<file path="src/rtl/mem_arb_pkg.sv">
// Shared types and helpers for the memory bus arbiter and its picker.
// Latency: n/a (declarations only).
// Backpressure: n/a.
package mem_arb_pkg;

    typedef enum logic [1:0] {
        IDLE   = 2'd0,
        ACCESS = 2'd1,
        RDWAIT = 2'd2,
        DONE   = 2'd3
    } arb_state_t;

    localparam int DEF_ADDR_W = 8;
    localparam int DEF_DATA_W = 8;

    // Requester indices are carried at the width of the largest supported group
    localparam int MAX_REQ = 8;
    localparam int IDX_W   = 3;

    // Index of the set bit in a one-hot vector; zero for an all-zero vector
    function automatic logic [IDX_W-1:0] oh2idx(input logic [MAX_REQ-1:0] oh);
        logic [IDX_W-1:0] idx;
        idx = '0;
        for (int i = 0; i < MAX_REQ; i++) begin
            if (oh[i]) idx |= IDX_W'(i);
        end
        return idx;
    endfunction

endpackage

</file>
<file path="src/rtl/rr_pick.sv">
// Combinational winner picker: optional strict priority for requester 0, else round-robin from a pointer.
// Latency: 0 cycles (pure combinational).
// Backpressure: none; the caller decides when the winner is consumed.
module rr_pick
    import mem_arb_pkg::*;
#(
    parameter int NUM_REQ = 3,
    parameter bit PRIO0   = 1'b1
) (
    input  logic [NUM_REQ-1:0] i_req,
    input  logic [IDX_W-1:0]   i_rr_ptr,
    output logic [NUM_REQ-1:0] o_gnt,
    output logic               o_vld
);

    // Lowest asserted index at or above the pointer wins; if none, lowest asserted index overall
    always_comb begin
        o_gnt = '0;
        if (PRIO0 && i_req[0]) begin
            o_gnt[0] = 1'b1;
        end else begin
            for (int i = NUM_REQ - 1; i >= 0; i--) begin
                if (i_req[i]) begin
                    o_gnt    = '0;
                    o_gnt[i] = 1'b1;
                end
            end
            for (int i = NUM_REQ - 1; i >= 0; i--) begin
                if (i_req[i] && (i >= int'(i_rr_ptr))) begin
                    o_gnt    = '0;
                    o_gnt[i] = 1'b1;
                end
            end
        end
    end

    assign o_vld = |o_gnt;

endmodule

</file>
<file path="src/rtl/mem_bus_arbiter.sv">
// Shares one synchronous-read memory bus between NUM_REQ requesters with req/gnt/ack, round-robin and burst lock.
// Latency: write ack 2 cycles, read ack 3 cycles after req is sampled in IDLE; all outputs registered.
// Backpressure: requesters hold req/we/addr/wdata until ack; losers and non-owners during a lock simply wait.
module mem_bus_arbiter
    import mem_arb_pkg::*;
#(
    parameter int NUM_REQ = 3,
    parameter int ADDR_W  = DEF_ADDR_W,
    parameter int DATA_W  = DEF_DATA_W,
    parameter bit PRIO0   = 1'b1
) (
    input  logic                      i_clk,
    input  logic                      i_reset_n,
    input  logic [NUM_REQ-1:0]        i_req,
    input  logic [NUM_REQ-1:0]        i_lock,
    input  logic [NUM_REQ-1:0]        i_we,
    input  logic [NUM_REQ*ADDR_W-1:0] i_addr,
    input  logic [NUM_REQ*DATA_W-1:0] i_wdata,
    output logic [NUM_REQ-1:0]        o_gnt,
    output logic [NUM_REQ-1:0]        o_ack,
    output logic [DATA_W-1:0]         o_rdata,
    output logic [ADDR_W-1:0]         o_bus_addr,
    output logic [DATA_W-1:0]         o_bus_wdata,
    output logic                      o_bus_we,
    input  logic [DATA_W-1:0]         i_bus_rdata,
    output logic                      o_busy
);

    arb_state_t          r_state,     w_state_nxt;
    logic [NUM_REQ-1:0]  r_gnt,       w_gnt_nxt;
    logic [NUM_REQ-1:0]  r_ack,       w_ack_nxt;
    logic [DATA_W-1:0]   r_rdata,     w_rdata_nxt;
    logic [ADDR_W-1:0]   r_bus_addr,  w_addr_nxt;
    logic [DATA_W-1:0]   r_bus_wdata, w_wdata_nxt;
    logic                r_bus_we,    w_bus_we_nxt;
    logic                r_we,        w_we_nxt;
    logic [IDX_W-1:0]    r_rr_ptr,    w_ptr_nxt;
    logic                r_lock_vld,  w_lock_nxt;
    logic                r_busy,      w_busy_nxt;

    logic                w_lock_hold;
    logic [NUM_REQ-1:0]  w_pick_req;
    logic [NUM_REQ-1:0]  w_pick;
    logic                w_pick_vld;
    logic [ADDR_W-1:0]   w_sel_addr;
    logic [DATA_W-1:0]   w_sel_wdata;
    logic                w_sel_we;
    logic [IDX_W-1:0]    w_owner;
    logic [IDX_W-1:0]    w_ptr_inc;

    // A held lock survives while the owner still requests or still asserts lock;
    // once both drop, everyone competes again in the same cycle
    assign w_lock_hold = r_lock_vld & ((|(i_req & r_gnt)) | (|(i_lock & r_gnt)));
    assign w_pick_req  = w_lock_hold ? (i_req & r_gnt) : i_req;

    rr_pick #(
        .NUM_REQ (NUM_REQ),
        .PRIO0   (PRIO0)
    ) u_rr_pick (
        .i_req    (w_pick_req),
        .i_rr_ptr (r_rr_ptr),
        .o_gnt    (w_pick),
        .o_vld    (w_pick_vld)
    );

    assign w_owner   = oh2idx(MAX_REQ'(r_gnt));
    assign w_ptr_inc = (w_owner == IDX_W'(NUM_REQ - 1)) ? '0 : w_owner + 1'b1;

    // Route the winner's address, write data and direction onto the latch inputs
    always_comb begin
        w_sel_addr  = '0;
        w_sel_wdata = '0;
        w_sel_we    = 1'b0;
        for (int i = 0; i < NUM_REQ; i++) begin
            if (w_pick[i]) begin
                w_sel_addr  = i_addr[i*ADDR_W +: ADDR_W];
                w_sel_wdata = i_wdata[i*DATA_W +: DATA_W];
                w_sel_we    = i_we[i];
            end
        end
    end

    // Next-state and next-output decode; ack is set on entry to DONE so it is high during DONE
    always_comb begin
        w_state_nxt  = r_state;
        w_gnt_nxt    = r_gnt;
        w_ack_nxt    = '0;
        w_rdata_nxt  = r_rdata;
        w_addr_nxt   = r_bus_addr;
        w_wdata_nxt  = r_bus_wdata;
        w_bus_we_nxt = 1'b0;
        w_we_nxt     = r_we;
        w_ptr_nxt    = r_rr_ptr;
        w_lock_nxt   = r_lock_vld;
        case (r_state)
            IDLE: begin
                w_lock_nxt = w_lock_hold;
                if (w_pick_vld) begin
                    w_gnt_nxt    = w_pick;
                    w_addr_nxt   = w_sel_addr;
                    w_wdata_nxt  = w_sel_wdata;
                    w_we_nxt     = w_sel_we;
                    w_bus_we_nxt = w_sel_we;
                    w_state_nxt  = ACCESS;
                end else begin
                    // A stalled burst keeps the bus owned even with nothing in flight
                    w_gnt_nxt = w_lock_hold ? r_gnt : '0;
                end
            end
            ACCESS: begin
                if (r_we) begin
                    w_ack_nxt   = r_gnt;
                    w_state_nxt = DONE;
                end else begin
                    w_state_nxt = RDWAIT;
                end
            end
            RDWAIT: begin
                w_rdata_nxt = i_bus_rdata;
                w_ack_nxt   = r_gnt;
                w_state_nxt = DONE;
            end
            DONE: begin
                w_ptr_nxt = w_ptr_inc;
                if (|(i_lock & r_gnt)) begin
                    w_lock_nxt = 1'b1;
                end else begin
                    w_lock_nxt = 1'b0;
                    w_gnt_nxt  = '0;
                end
                w_state_nxt = IDLE;
            end
            default: begin
                w_state_nxt = IDLE;
                w_gnt_nxt   = '0;
            end
        endcase
        w_busy_nxt = (w_state_nxt != IDLE);
    end

    // State and registered outputs; reset aborts any transaction without an ack
    always_ff @(posedge i_clk or negedge i_reset_n) begin
        if (!i_reset_n) begin
            r_state     <= IDLE;
            r_gnt       <= '0;
            r_ack       <= '0;
            r_rdata     <= '0;
            r_bus_addr  <= '0;
            r_bus_wdata <= '0;
            r_bus_we    <= 1'b0;
            r_we        <= 1'b0;
            r_rr_ptr    <= '0;
            r_lock_vld  <= 1'b0;
            r_busy      <= 1'b0;
        end else begin
            r_state     <= w_state_nxt;
            r_gnt       <= w_gnt_nxt;
            r_ack       <= w_ack_nxt;
            r_rdata     <= w_rdata_nxt;
            r_bus_addr  <= w_addr_nxt;
            r_bus_wdata <= w_wdata_nxt;
            r_bus_we    <= w_bus_we_nxt;
            r_we        <= w_we_nxt;
            r_rr_ptr    <= w_ptr_nxt;
            r_lock_vld  <= w_lock_nxt;
            r_busy      <= w_busy_nxt;
        end
    end

    assign o_gnt       = r_gnt;
    assign o_ack       = r_ack;
    assign o_rdata     = r_rdata;
    assign o_bus_addr  = r_bus_addr;
    assign o_bus_wdata = r_bus_wdata;
    assign o_bus_we    = r_bus_we;
    assign o_busy      = r_busy;

endmodule

</file>
<file path="config.mk">
export PLATFORM = asap7
export DESIGN_NAME = mem_bus_arbiter
export DESIGN_NICKNAME = d
export VERILOG_FILES = /design/src/rtl/mem_arb_pkg.sv /design/src/rtl/rr_pick.sv /design/src/rtl/mem_bus_arbiter.sv
export SDC_FILE = /design/constraint.sdc
export NUM_CORES = 1
export LEC_CHECK = 0
export BUFFER_PORTS_ARGS = -buffer_cell BUFx2_ASAP7_75t_R
export CORE_ASPECT_RATIO = 0.8
export CORE_UTILIZATION = 35
export CORNER = TC
export CTS_CLUSTER_DIAMETER = 25
export DETAILED_ROUTE_END_ITERATION = 6
export PLACE_DENSITY_LB_ADDON = 0.3
export SLEW_MARGIN = 5
export SYNTH_ARGS = -nofsm -noshare
export SYNTH_HDL_FRONTEND = slang
export SYNTH_SLANG_ARGS = --single-unit
export TNS_END_PERCENT = 5
</file>
<file path="constraint.sdc">
# times in ps, capacitances in fF
create_clock -name i_clk -period 360 [get_ports i_clk]
set_input_delay 0 -clock i_clk [delete_from_list [all_inputs] [get_ports i_clk]]
set_output_delay 0 -clock i_clk [all_outputs]
set_load 1 [all_outputs]
</file>
<file path="asap7_excerpts/config.mk">
# Excerpt of asap7/config.mk
# The design's config.mk overrides what is set with ?=.
export DONT_USE_CELLS          = *x1p*_ASAP7* *xp*_ASAP7*
export DONT_USE_CELLS          += SDF* ICG*
export PLACE_DENSITY ?= 0.60
export MIN_ROUTING_LAYER       ?= M2
export MIN_CLK_ROUTING_LAYER   ?= M4
export MAX_ROUTING_LAYER       ?= M7
</file>
<file path="asap7_excerpts/tech.lef">
# Excerpt of asap7/lef/asap7_tech_1x_201209.lef
LAYER M1
  TYPE ROUTING ;
  DIRECTION VERTICAL ;
  PITCH 0.036 ;
  WIDTH 0.018 ;
END M1
LAYER M2
  TYPE ROUTING ;
  DIRECTION HORIZONTAL ;
  WIDTH 0.018 ;
  PITCH 0.045 0.036 ;
END M2
LAYER M3
  TYPE ROUTING ;
  DIRECTION VERTICAL ;
  PITCH 0.036 ;
  WIDTH 0.018 ;
END M3
LAYER M4
  TYPE ROUTING ;
  DIRECTION HORIZONTAL ;
  PITCH 0.048 ;
  WIDTH 0.024 ;
END M4
LAYER M5
  TYPE ROUTING ;
  DIRECTION VERTICAL ;
  PITCH 0.048 ;
  WIDTH 0.024 ;
END M5
LAYER M6
  TYPE ROUTING ;
  DIRECTION HORIZONTAL ;
  PITCH 0.064 ;
  WIDTH 0.032 ;
END M6
LAYER M7
  TYPE ROUTING ;
  DIRECTION VERTICAL ;
  PITCH 0.064 ;
  WIDTH 0.032 ;
  TYPE ROUTING ;
  DIRECTION VERTICAL ;
END M7
# Excerpt of asap7/lef/asap7sc7p5t_28_R_1x_220121a.lef
SITE asap7sc7p5t
  CLASS CORE ;
  SIZE 0.054 BY 0.270 ;
END asap7sc7p5t
</file>
<file path="asap7_excerpts/setRC.tcl">
# Excerpt of asap7/setRC.tcl
# kohm/um and fF/um, for estimates until the routed wires are extracted.
set_layer_rc -layer M2 -resistance 4.62311E-02 -capacitance 1.84542E-01
set_layer_rc -layer M3 -resistance 3.63251E-02 -capacitance 1.53955E-01
set_layer_rc -layer M4 -resistance 2.03083E-02 -capacitance 1.89434E-01
set_layer_rc -layer M5 -resistance 1.93005E-02 -capacitance 1.71593E-01
set_layer_rc -layer M6 -resistance 1.18619E-02 -capacitance 1.76146E-01
set_layer_rc -layer M7 -resistance 1.25311E-02 -capacitance 1.47030E-01
set_wire_rc -signal -resistance 3.23151E-02 -capacitance 1.73323E-01
set_wire_rc -clock -resistance 5.13971E-02 -capacitance 1.44549E-01
</file>
<file path="asap7_excerpts/cells.lib">
/* An excerpt, not the whole library; the values are those that the flow read. It holds, for a
   selection of cell families, the type with the most instances after synthesis of run 1. Some cells
   of the worst setup path after layout of run 1 are included. Delay tables are given for some arcs
   of that path, cut to the rows and columns near its slews and loads. Of an arc's conditions, only
   those that set its delay on the path are kept. All files have the units and conditions of the
   first. Other cells, attributes and tables are omitted. */
/* asap7/lib/NLDM/asap7sc7p5t_AO_RVT_TT_nldm_211120.lib.gz */
library (asap7sc7p5t_AO_RVT_TT_nldm_211120) {
  delay_model : table_lookup;
  capacitive_load_unit (1,ff);
  leakage_power_unit : "1pW";
  time_unit : "1ps";
  voltage_unit : "1V";
  input_threshold_pct_fall : 50;
  input_threshold_pct_rise : 50;
  nom_temperature : 25;
  nom_voltage : 0.7;
  output_threshold_pct_fall : 50;
  output_threshold_pct_rise : 50;
  slew_lower_threshold_pct_fall : 10;
  slew_lower_threshold_pct_rise : 10;
  slew_upper_threshold_pct_fall : 90;
  slew_upper_threshold_pct_rise : 90;
  operating_conditions (PVT_0P7V_25C) {
    process : 1;
    temperature : 25;
    voltage : 0.7;
  }
  lu_table_template (delay_template_7x7_x1) {
    variable_1 : input_net_transition;
    variable_2 : total_output_net_capacitance;
  }
  cell (AO222x2_ASAP7_75t_R) {
    area : 0.17496;
    leakage_power () {
      value : 205.099;
    }
    pin (Y) {
      direction : output;
      function : "(A1 * A2) + (B1 * B2) + (C1 * C2)";
      max_capacitance : 92.16;
      timing () {
        related_pin : "B1";
        timing_sense : positive_unate;
        timing_type : combinational;
        when : "(A1 * !A2 * B2 * C1 * !C2)";
        cell_fall (delay_template_7x7_x1) {
          index_1 ("20, 40, 80, 160");
          index_2 ("1.44, 2.88");
          values ( \
            "44.9632, 49.3384", \
            "49.877, 54.267", \
            "58.7726, 63.2689", \
            "72.3316, 77.1027" \
          );
        }
      }
    }
    pin (A1) {
      direction : input;
      capacitance : 0.547959;
    }
    pin (A2) {
      direction : input;
      capacitance : 0.514666;
    }
    pin (B1) {
      direction : input;
      capacitance : 0.544398;
    }
    pin (B2) {
      direction : input;
      capacitance : 0.499046;
    }
    pin (C1) {
      direction : input;
      capacitance : 0.589144;
    }
    pin (C2) {
      direction : input;
      capacitance : 0.545787;
    }
  }
}
/* asap7/lib/NLDM/asap7sc7p5t_INVBUF_RVT_TT_nldm_220122.lib.gz */
library (asap7sc7p5t_INVBUF_RVT_TT_nldm_211120) {
  lu_table_template (delay_template_7x7_x1) {
    variable_1 : input_net_transition;
    variable_2 : total_output_net_capacitance;
  }
  cell (INVx1_ASAP7_75t_R) {
    area : 0.04374;
    leakage_power () {
      value : 51.1588;
    }
    pin (Y) {
      direction : output;
      function : "!A";
      max_capacitance : 46.08;
    }
    pin (A) {
      direction : input;
      capacitance : 0.619928;
    }
  }
  cell (INVx8_ASAP7_75t_R) {
    area : 0.1458;
    pin (Y) {
      direction : output;
      function : "!A";
      max_capacitance : 368.64;
      timing () {
        related_pin : "A";
        timing_sense : negative_unate;
        timing_type : combinational;
        cell_fall (delay_template_7x7_x1) {
          index_1 ("40, 80");
          index_2 ("5.76, 11.52");
          values ( \
            "12.9758, 17.6664", \
            "16.8451, 23.3935" \
          );
        }
      }
    }
    pin (A) {
      direction : input;
      capacitance : 4.61057;
    }
  }
}
/* asap7/lib/NLDM/asap7sc7p5t_OA_RVT_TT_nldm_211120.lib.gz */
library (asap7sc7p5t_OA_RVT_TT_nldm_211120) {
  lu_table_template (delay_template_7x7_x1) {
    variable_1 : input_net_transition;
    variable_2 : total_output_net_capacitance;
  }
  cell (OA211x2_ASAP7_75t_R) {
    area : 0.11664;
    pin (Y) {
      direction : output;
      function : "(A1 * B * C) + (A2 * B * C)";
      max_capacitance : 92.16;
      timing () {
        related_pin : "C";
        timing_sense : positive_unate;
        timing_type : combinational;
        when : "(A1 * !A2 * B)";
        cell_fall (delay_template_7x7_x1) {
          index_1 ("10, 20");
          index_2 ("11.52, 23.04");
          values ( \
            "60.0563, 79.7603", \
            "63.5739, 83.2778" \
          );
        }
      }
    }
    pin (A1) {
      direction : input;
      capacitance : 0.488092;
    }
    pin (A2) {
      direction : input;
      capacitance : 0.516908;
    }
    pin (B) {
      direction : input;
      capacitance : 0.393812;
    }
    pin (C) {
      direction : input;
      capacitance : 0.404454;
    }
  }
  cell (OA21x2_ASAP7_75t_R) {
    area : 0.10206;
    leakage_power () {
      value : 177.822;
    }
    pin (Y) {
      direction : output;
      function : "(A1 * B) + (A2 * B)";
      max_capacitance : 92.16;
    }
    pin (A1) {
      direction : input;
      capacitance : 0.554684;
    }
    pin (A2) {
      direction : input;
      capacitance : 0.584891;
    }
    pin (B) {
      direction : input;
      capacitance : 0.572654;
    }
  }
}
/* asap7/lib/NLDM/asap7sc7p5t_SEQ_RVT_TT_nldm_220123.lib */
library (asap7sc7p5t_SEQ_RVT_TT_nldm_220123) {
  lu_table_template (delay_template_7x7) {
    variable_1 : input_net_transition;
    variable_2 : total_output_net_capacitance;
  }
  cell (DFFASRHQNx1_ASAP7_75t_R) {
    area : 0.37908;
    leakage_power () {
      value : 288.555;
    }
    pin (QN) {
      direction : output;
      function : "IQN";
      max_capacitance : 46.08;
      timing () {
        related_pin : "CLK";
        timing_sense : non_unate;
        timing_type : rising_edge;
        cell_rise (delay_template_7x7) {
          index_1 ("20, 40");
          index_2 ("5.76, 11.52, 23.04");
          values ( \
            "84.197, 108.496, 154.343", \
            "89.7751, 114.05, 160.054" \
          );
        }
      }
    }
    pin (CLK) {
      direction : input;
      capacitance : 0.462899;
    }
    pin (D) {
      direction : input;
      capacitance : 0.561679;
    }
    pin (RESETN) {
      direction : input;
      capacitance : 0.73979;
    }
    pin (SETN) {
      direction : input;
      capacitance : 1.07945;
    }
    ff (IQN,IQNN) {
      clear : "!SETN";
      clocked_on : "CLK";
      next_state : "!D";
      preset : "!RESETN";
    }
  }
}
</file>
[Use of the excerpt's cells after synthesis of run 1]
Cells by type
  INVx1: count 40, area 1.750 um^2
  DFFASRHQNx1: count 39, area 14.784 um^2
  OA21x2: count 21, area 2.143 um^2
  AO222x2: count 17, area 2.974 um^2
  OA211x2: count 4, area 0.467 um^2
  INVx8: count 1, area 0.146 um^2
  other types (24): count 99, area 10.498 um^2
  total: count 221, area 32.761 um^2

[Worst setup path after layout of run 1, arc by arc]
With extracted wires. A load is pins plus wire; the timer also models wire resistance, so a delay can differ from the table's value at that load.
Launch
  kind: reg-to-reg
  clock arrival at the launching flip-flop: 55.0 ps
Arc by arc
  DFFASRHQNx1: pins CLK -> QN, transitions rise -> rise, wire delay to the input 0.0 ps, input transition 22.2 ps, fanout 3, load capacitance 6.07 fF, cell delay 85.9 ps, output arrival 141.0 ps
  INVx8: pins A -> Y, transitions rise -> fall, wire delay to the input 0.5 ps, input transition 67.4 ps, fanout 8, load capacitance 5.89 fF, cell delay 15.5 ps, output arrival 156.9 ps
  AO222x2: pins A1 -> Y, transitions fall -> fall, wire delay to the input 0.7 ps, input transition 19.0 ps, fanout 4, load capacitance 4.00 fF, cell delay 52.4 ps, output arrival 210.0 ps
  OA21x2: pins A1 -> Y, transitions fall -> fall, wire delay to the input 0.6 ps, input transition 25.7 ps, fanout 2, load capacitance 1.73 fF, cell delay 29.6 ps, output arrival 240.1 ps
  OA211x2: pins C -> Y, transitions fall -> fall, wire delay to the input 0.1 ps, input transition 12.6 ps, fanout 18, load capacitance 13.12 fF, cell delay 61.5 ps, output arrival 301.7 ps
  AO222x2: pins B1 -> Y, transitions fall -> fall, wire delay to the input 4.3 ps, input transition 59.6 ps, fanout 1, load capacitance 0.62 fF, cell delay 51.7 ps, output arrival 357.6 ps
  BUFx2: pins A -> Y, transitions fall -> fall, wire delay to the input 0.0 ps, input transition 12.9 ps, fanout 1, load capacitance 0.66 fF, cell delay 19.6 ps, output arrival 377.3 ps
  OA21x2: pins A2 -> Y, transitions fall -> fall, wire delay to the input 0.1 ps, input transition 7.1 ps, fanout 1, load capacitance 0.67 fF, cell delay 22.4 ps, output arrival 399.7 ps
At the end point
  arrival: 399.8 ps
  required time: 411.6 ps
  slack: 11.8 ps

==> impl_metrics.csv, run 1 <==
group,metric,value,unit
timing,max_slew_margin,38.72,%
timing,hold_viol_final,6,
yosys,synth.avg_cell_area,0.1482,sq um
floorplan,num_rows,31,
global_routing,grt_max_degree,40,
power_and_ir_drop,power.net_switching,0.3163,mW
timing,rsz0062_at_grt,"no",
placed_design,dp_hpwl,618.4,microns
floorplan,dieArea,136.5,sq um
power_and_ir_drop,p_per_area,17740,nW/um^2
power_and_ir_drop,p_leak,33.26,nW
clock_network,h-tree-depth,2,
yosys,ys_types,30,
cells_and_area,final_util,53.36,%
yosys,ys_ff_latch,39,
clock_network,clkTransAtPathRegs,22,ps
yosys,syn_area,32.76,sq um
clock_network,clock-root-buffer,"BUFx4",
min_path,min_path_type,"in -> async",
floorplan,die_h,10.65,microns
power_and_ir_drop,p_clk_share,10.3,%
timing,setup_viol_count_final,0,
timing,max_slew.worst_pin.slew,196.1,ps
routing,first_iter_violations,96,
routing,first_pass_iters,4,
yosys,ys_seq_area_share,45.13,%
yosys,synthFlopType,"DFFASRHQNx1",
global_routing,grt_pass1_vias,2840,
yosys,synth_fa_ha_area_share,0,%
global_routing,overflow,0,
yosys,synth_comb_area_leader,"compound AO/OA/AOI/OAI gates",
worst_setup_path,worst-path-max-fanout,18,
worst_setup_path,arrival,400,ps
routing,drc,0,
timing,fin_hold_ws,-5.475,ps
placed_design,routabilityCongestion,0.5306,
yosys,synth_top_cell_by_area,"DFFASRHQNx1",
routing,finalWirelength,843,microns
clock_network,clk_path_buf_depth,2,
routing,ant_nets,0,
yosys,netlist.area_leader.share,45.13,%
clock_network,clock_sinks,39,
routing,avgRoutedWirePerCell,1.753,microns
clock_network,clkLatencyLatePin,55,ps
status,status,"complete, but fails checks",
timing,fin_skew,3.319,ps
worst_setup_path,start_kind,"flip-flop",
run,cap_violations,0,
power_and_ir_drop,vdd_drop_max,6.168,mV
worst_setup_path,worstPathRequired,412,ps
yosys,synth_simple_gate_area_share,12.33,%
power_and_ir_drop,netSwitchingFraction,37.15,%
status,violations,"hold timing",
timing,finalWorstSetupSlack,11.80,ps
yosys,yosysWarningCount,1,
clock_network,cts_made_buffers,5,
power_and_ir_drop,combPwrFrac,59.6,%
placed_design,io_buffers,98,
routing,viasPerCell,6.173,
floorplan,die_x,12.82,microns
yosys,syn_inst,221,
clock_network,cts_tree,"done",
timing,setup_tns,0,ps
floorplan,ios,99,
global_routing,grt_pass1_wl,1.348,mm
worst_setup_path,path_class,"reg -> reg",
floorplan,core,89.94,sq um
clock_network,post_cts_resized,0,
power_and_ir_drop,intPower,0.5350,mW
yosys,synth-xor-area-share,0.4895,%
timing,finalCriticalPeriod,348.2,ps
yosys,postSynth.asyncResetShare,100.0,%
placed_design,dpl_worst_slack,24.62,ps
worst_setup_path,endpoint_kind,"flip-flop",
yosys,synth_compound_area_share,31.38,%
timing,report.final.slew_viol_count,0,
power_and_ir_drop,power_frac_seq,30.1,%
cells_and_area,nets,485,
timing,min_period_over_period,96.72,%
cells_and_area,drive_gt1_share,55.61,%
yosys,synth_area_leaders,"DFFASRHQNx1, AO222x2, OA21x2",
cells_and_area,area_growth,46.51,%
floorplan,initial_core_util,36.42,%
global_routing,grt.total_usage,7.602,%
cells_and_area,diodes,0,
timing,max_freq,2.872,GHz
routing,vias,2969,
## repair_timing
| action | CTS | global route |
|---|---|---|
| hold buffers | 56 | 0 |
| endpoints found under the setup margin | 0 | 7 |
| endpoints found under the hold margin | 66 | 0 |
| setup buffers | 0 | 2 |
## critical path, cell delays in order, from the launching register on
cell and delay, ps:
DFFASRHQNx1 86, INVx8 16, AO222x2 52, OA21x2 30
OA211x2 61, AO222x2 52, BUFx2 20, OA21x2 22
## path summary, 6_finish.rpt
check / start / slack [ps] / to / depth (start not counted)
min: i_reset_n / -5 / o_rdata[7] / 3
max reg2reg: o_gnt[2] / 12 / o_bus_addr[5] / 7
min in group i_clk: i_we[0] / 5 / o_bus_we / 4
min reg2reg: r_rr_ptr[2] / 56 / r_rr_ptr[2] / 1
max: o_gnt[2] / 12 / o_bus_addr[5] / 7
max in group asynchronous: i_reset_n / 310 / o_bus_addr[5] / 3
## per-stage QoR
stage | total power, mW | cell area, sq um | std cells
6_report | 0.8513 | 48.00 | 481
5_1_grt | 0.8871 | 48.00 | 481
4_1_cts | 0.8495 | 47.82 | 479
3_5_place_dp | 0.7234 | 42.81 | 415
3_3_place_gp | 0.7200 | 42.81 | 415
2_1_floorplan | 0.6239 | 34.42 | 259
## cells by family after synthesis
group / count (synthesis)
xor+xnor: 1
simple gates: 46
other cells: 1
buf+inv: 56
flops: 39
compound gates: 78
## synth_stat cells (2+ instances only)
library cell and count:
AND2x2 4, BUFx2 9, OA222x2 2, NOR2x1 5, AO31x2 3, AOI211x1 2
AOI22x1 2, OAI21x1 5, BUFx12f 2, AO222x2 17, OR2x2 2, DFFASRHQNx1 39
AND3x1 14, NAND2x1 17, INVx1 40, OR3x1 3, OA31x2 3, AO21x1 17
OA211x2 4, OA21x2 21
## flip-flops by register name (all words and copies together) (netlist names), 2 cells and up
name	cells
o_ack	3
o_bus_addr	8
o_bus_wdata	8
o_gnt	3
o_rdata	8
r_rr_ptr	3
r_state	2
## cell type report
type / count / area, sq um
Inverter: 43 / 2.041
Fill cell: 483 / 41.95
Sequential cell: 39 / 14.78
Tie cell: 39 / 1.706
Timing Repair Buffer: 165 / 12.25
Multi-Input combinational cell: 125 / 14.48
Clock buffer: 8 / 0.9331
Tap cell: 62 / 1.808
## cell usage in the layout (no fill, tap or decap)
cell type    count
XOR2x2           1
INVx1           40
AOI22x1          2
OR4x1            1
OA211x2          4
OR3x1            3
OA21x2          21
OA222x2          2
NAND2x1         17
AOI211x1         2
AO21x1          17
OA31x2           3
NOR2x1           5
BUFx6f           1
AO222x2         17
DFFASRHQNx1     39
AND2x2           4
BUFx8            2
INVx2            1
BUFx4            5
OAI21x1          5
BUFx3           10
TIEHIx1         39
AO31x2           3
INVx4            1
AND3x1          14
AO221x1          1
OR2x2            2
INVx8            1
AO22x1           1
BUFx2          155
## metal layers
metal	vias to the layer above	routed length, microns	track usage, %	share of wire [%]
M7	-	0	0	0
M6	0	0	0	0
M5	0	36	2.200	4.3
M4	45	125	3.317	15
M3	248	345	12.78	41
M2	1545	336	19.20	40
M1	1131	-	-	-
## power by group through the flow
stage                     logic [mW]  clock network, mW  registers (mW)
final                          0.508             0.0877           0.256
after global routing           0.534             0.0928           0.260
after CTS                      0.504             0.0893           0.256
after detailed placement       0.464                  0           0.260
after global placement         0.461                  0           0.259
after floorplan                0.370                  0           0.254
Note: power is estimated with default switching activity, not from simulation.
==> run 2: changes to the inputs <==
--- a/config.mk
+++ b/config.mk
@@ -10,10 +10,13 @@
 export CORE_UTILIZATION = 35
 export CORNER = TC
 export CTS_CLUSTER_DIAMETER = 25
+export CTS_CLUSTER_SIZE = 8
 export DETAILED_ROUTE_END_ITERATION = 6
 export PLACE_DENSITY_LB_ADDON = 0.3
 export SLEW_MARGIN = 5
 export SYNTH_ARGS = -nofsm -noshare
 export SYNTH_HDL_FRONTEND = slang
+export SYNTH_HIERARCHICAL = 1
+export SYNTH_MINIMUM_KEEP_SIZE = 0
 export SYNTH_SLANG_ARGS = --single-unit
 export TNS_END_PERCENT = 5
==> run 2 against run 1 <==
Net effect: the flow now finishes without violations; final cell count is 18% higher; global-route usage is 0.14 points lower; via count is 9.3% higher; critical endpoint is now o_bus_wdata[4].
==> impl_metrics.csv, run 2 <==
group,metric,value,unit
placed_design,routabilityCongestion,0.5517,
clock_network,cts_tree,"done",
yosys,synthTopCellsByCount,"NAND2x1, INVx1, DFFASRHQNx1",
timing,hold_viol_final,0,
cells_and_area,n_fill_cell,537,
floorplan,die_x,13.19,microns
routing,drc,0,
floorplan,ios,99,
floorplan,core,96.11,sq um
yosys,netlist.area_leader.share,42.20,%
timing,finalWorstSetupSlack,0.7294,ps
clock_network,clkLatencyLatePin,57,ps
routing,finalWirelength,885,microns
run,cap_violations,0,
floorplan,die_h,10.95,microns
timing,rsz0062_at_grt,"yes",
timing,max_slew_margin,45.58,%
cells_and_area,final_cells,569,
routing,viasPerCell,5.701,
timing,max_freq,2.783,GHz
yosys,synth_top_cell_by_area,"DFFASRHQNx1",
worst_setup_path,arrival,398,ps
global_routing,grt_pass1_vias,3228,
floorplan,initial_core_util,36.45,%
power_and_ir_drop,vdd_drop_max,7.215,mV
yosys,syn_inst,272,
timing,finalCriticalPeriod,359.3,ps
timing,setup_viol_count_final,0,
worst_setup_path,endpoint_kind,"flip-flop",
yosys,synth_area_leaders,"DFFASRHQNx1, NAND2x1, OA211x2",
clock_network,clkTransAtPathRegs,26,ps
timing,setup_tns,0,ps
routing,wl_m2,335,microns
global_routing,grt.total_usage,7.461,%
power_and_ir_drop,p_leak,40.47,nW
routing,first_pass_iters,2,
yosys,synthFlopType,"DFFASRHQNx1",
yosys,ys_seq_area_share,42.20,%
worst_setup_path,path_class,"reg -> reg",
worst_setup_path,regToRegStartpoint,"o_gnt[2]",
worst_setup_path,startpoint,"o_gnt[2]",
timing,max_slew.worst_pin.slew,174.1,ps
cells_and_area,area_growth,52.97,%
placed_design,dp_hpwl,608.3,microns
yosys,synth.most_common_cell,"NAND2x1",
clock_network,h-tree-depth,2,
worst_setup_path,worstPathRequired,399,ps
cells_and_area,diodes,0,
power_and_ir_drop,p_per_area,15370,nW/um^2
yosys,yosysWarningCount,33,
routing,ant_nets,0,
clock_network,clock-root-buffer,"BUFx4",
timing,fin_hold_ws,0.1525,ps
min_path,min_path_type,"in -> async",
cells_and_area,final_common_cell,"BUFx2",
routing,avgRoutedWirePerCell,1.555,microns
global_routing,overflow,0,
placed_design,dpl_worst_slack,3.298,ps
global_routing,grt_pass1_wl,1.411,mm
cells_and_area,mostFrequentLayoutCells,"BUFx2, NAND2x1, INVx1, DFFASRHQNx1, TIEHIx1",
placed_design,dp_cells,471,
yosys,ys_ff_latch,39,
yosys,postSynth.asyncResetShare,100.0,%
cells_and_area,drive_gt1_share,53.66,%
cells_and_area,nets,571,
routing,first_iter_violations,39,
clock_network,clock_sinks,39,
routing,vias,3244,
timing,min_period_over_period,99.80,%
timing,fin_skew,3.777,ps
yosys,syn_area,35.04,sq um
status,status,"completed",
clock_network,clk_path_buf_depth,2,
floorplan,num_rows,32,
worst_setup_path,worst-path-max-fanout,7,
routing,highest-signal-layer,"M5",
yosys,synth.avg_cell_area,0.1288,sq um
yosys,ys_types,26,
cells_and_area,final_util,55.76,%
clock_network,cts_made_buffers,5,
timing,report.final.slew_viol_count,0,
placed_design,io_buffers,98,
worst_setup_path,start_kind,"flip-flop",
routing,m3_length,409,microns
routing,wl_m4,81,microns
global_routing,grt_max_degree,40,
floorplan,dieArea,144.4,sq um
[run 2: cell type report]
cell class / count / area [sq um] / share of cell area [%]
well taps: 64 / 1.866 / 3.482
multi-input cells: 166 / 16.52 / 30.82
clock buffers: 6 / 0.7144 / 1.333
tie cells: 39 / 1.706 / 3.183
flip-flops and latches: 39 / 14.78 / 27.58
inverters: 48 / 2.216 / 4.135
clock inverters: 2 / 0.1750 / 0.3264
repair buffers: 205 / 15.62 / 29.13
[run 2: through the flow]
stage	power, mW	instance area, sq um
global placement	0.6983	46.00
finish	0.8239	53.60
global route	0.8600	53.60
CTS	0.8211	53.16
detailed placement	0.7039	46.00
floorplan	0.5921	37.08
[run 2: cells by family (layout without fill, tap and decap cells)]
family / count (synthesis) / in the layout / synth area share [%]
AOI/OAI and AO/OA: 78 / 78 / 24.80
and+or+nand+nor: 87 / 87 / 21.85
other: 1 / 39 / 0.1248
DFF: 39 / 39 / 42.20
buffers and inverters: 66 / 261 / 10.57
xor gates and xnor gates: 1 / 1 / 0.4578
[run 2: layer usage]
layer | GRT usage (%) | up-vias
M1 | - | 1300
M2 | 16.28 | 1697
M3 | 14.29 | 189
M4 | 2.669 | 58
M5 | 3.492 | 0
M6 | 0 | 0
M7 | 0 | -
[run 2: path summary, 6_finish.rpt]
kind	slack [ps]	depth (start not counted)	to
max	0.7	10	o_bus_wdata[4]
min	0.2	3	o_bus_addr[3]
max reg2reg	0.7	10	o_bus_wdata[4]
min reg2reg	56	1	r_rr_ptr[2]
max in group asynchronous	321	3	o_gnt[1]
min in group i_clk	1	5	o_bus_addr[2]
[run 2: worst max-delay path, cell delays in order (launching register included)]
cell and delay (ps):
DFFASRHQNx1 78, INVx6 13, AO222x2 45, OA21x2 31
AOI21x1 16, INVx1 13, OA211x2 41, BUFx3 30
OA21x2 25, OA211x2 33, AOI21x1 14
[run 2: report_power, final]
part           internal (mW)  switching, mW
registers              0.213         0.0479
logic                  0.252          0.225
clock network         0.0397         0.0462
total                  0.504          0.320
[run 2: timing repair]
action                                  CTS  global route
resized for setup                         0             3
endpoints found under the setup margin    0            19
setup buffers                             0             1
endpoints found under the hold margin    65             2
hold buffers                             86             2
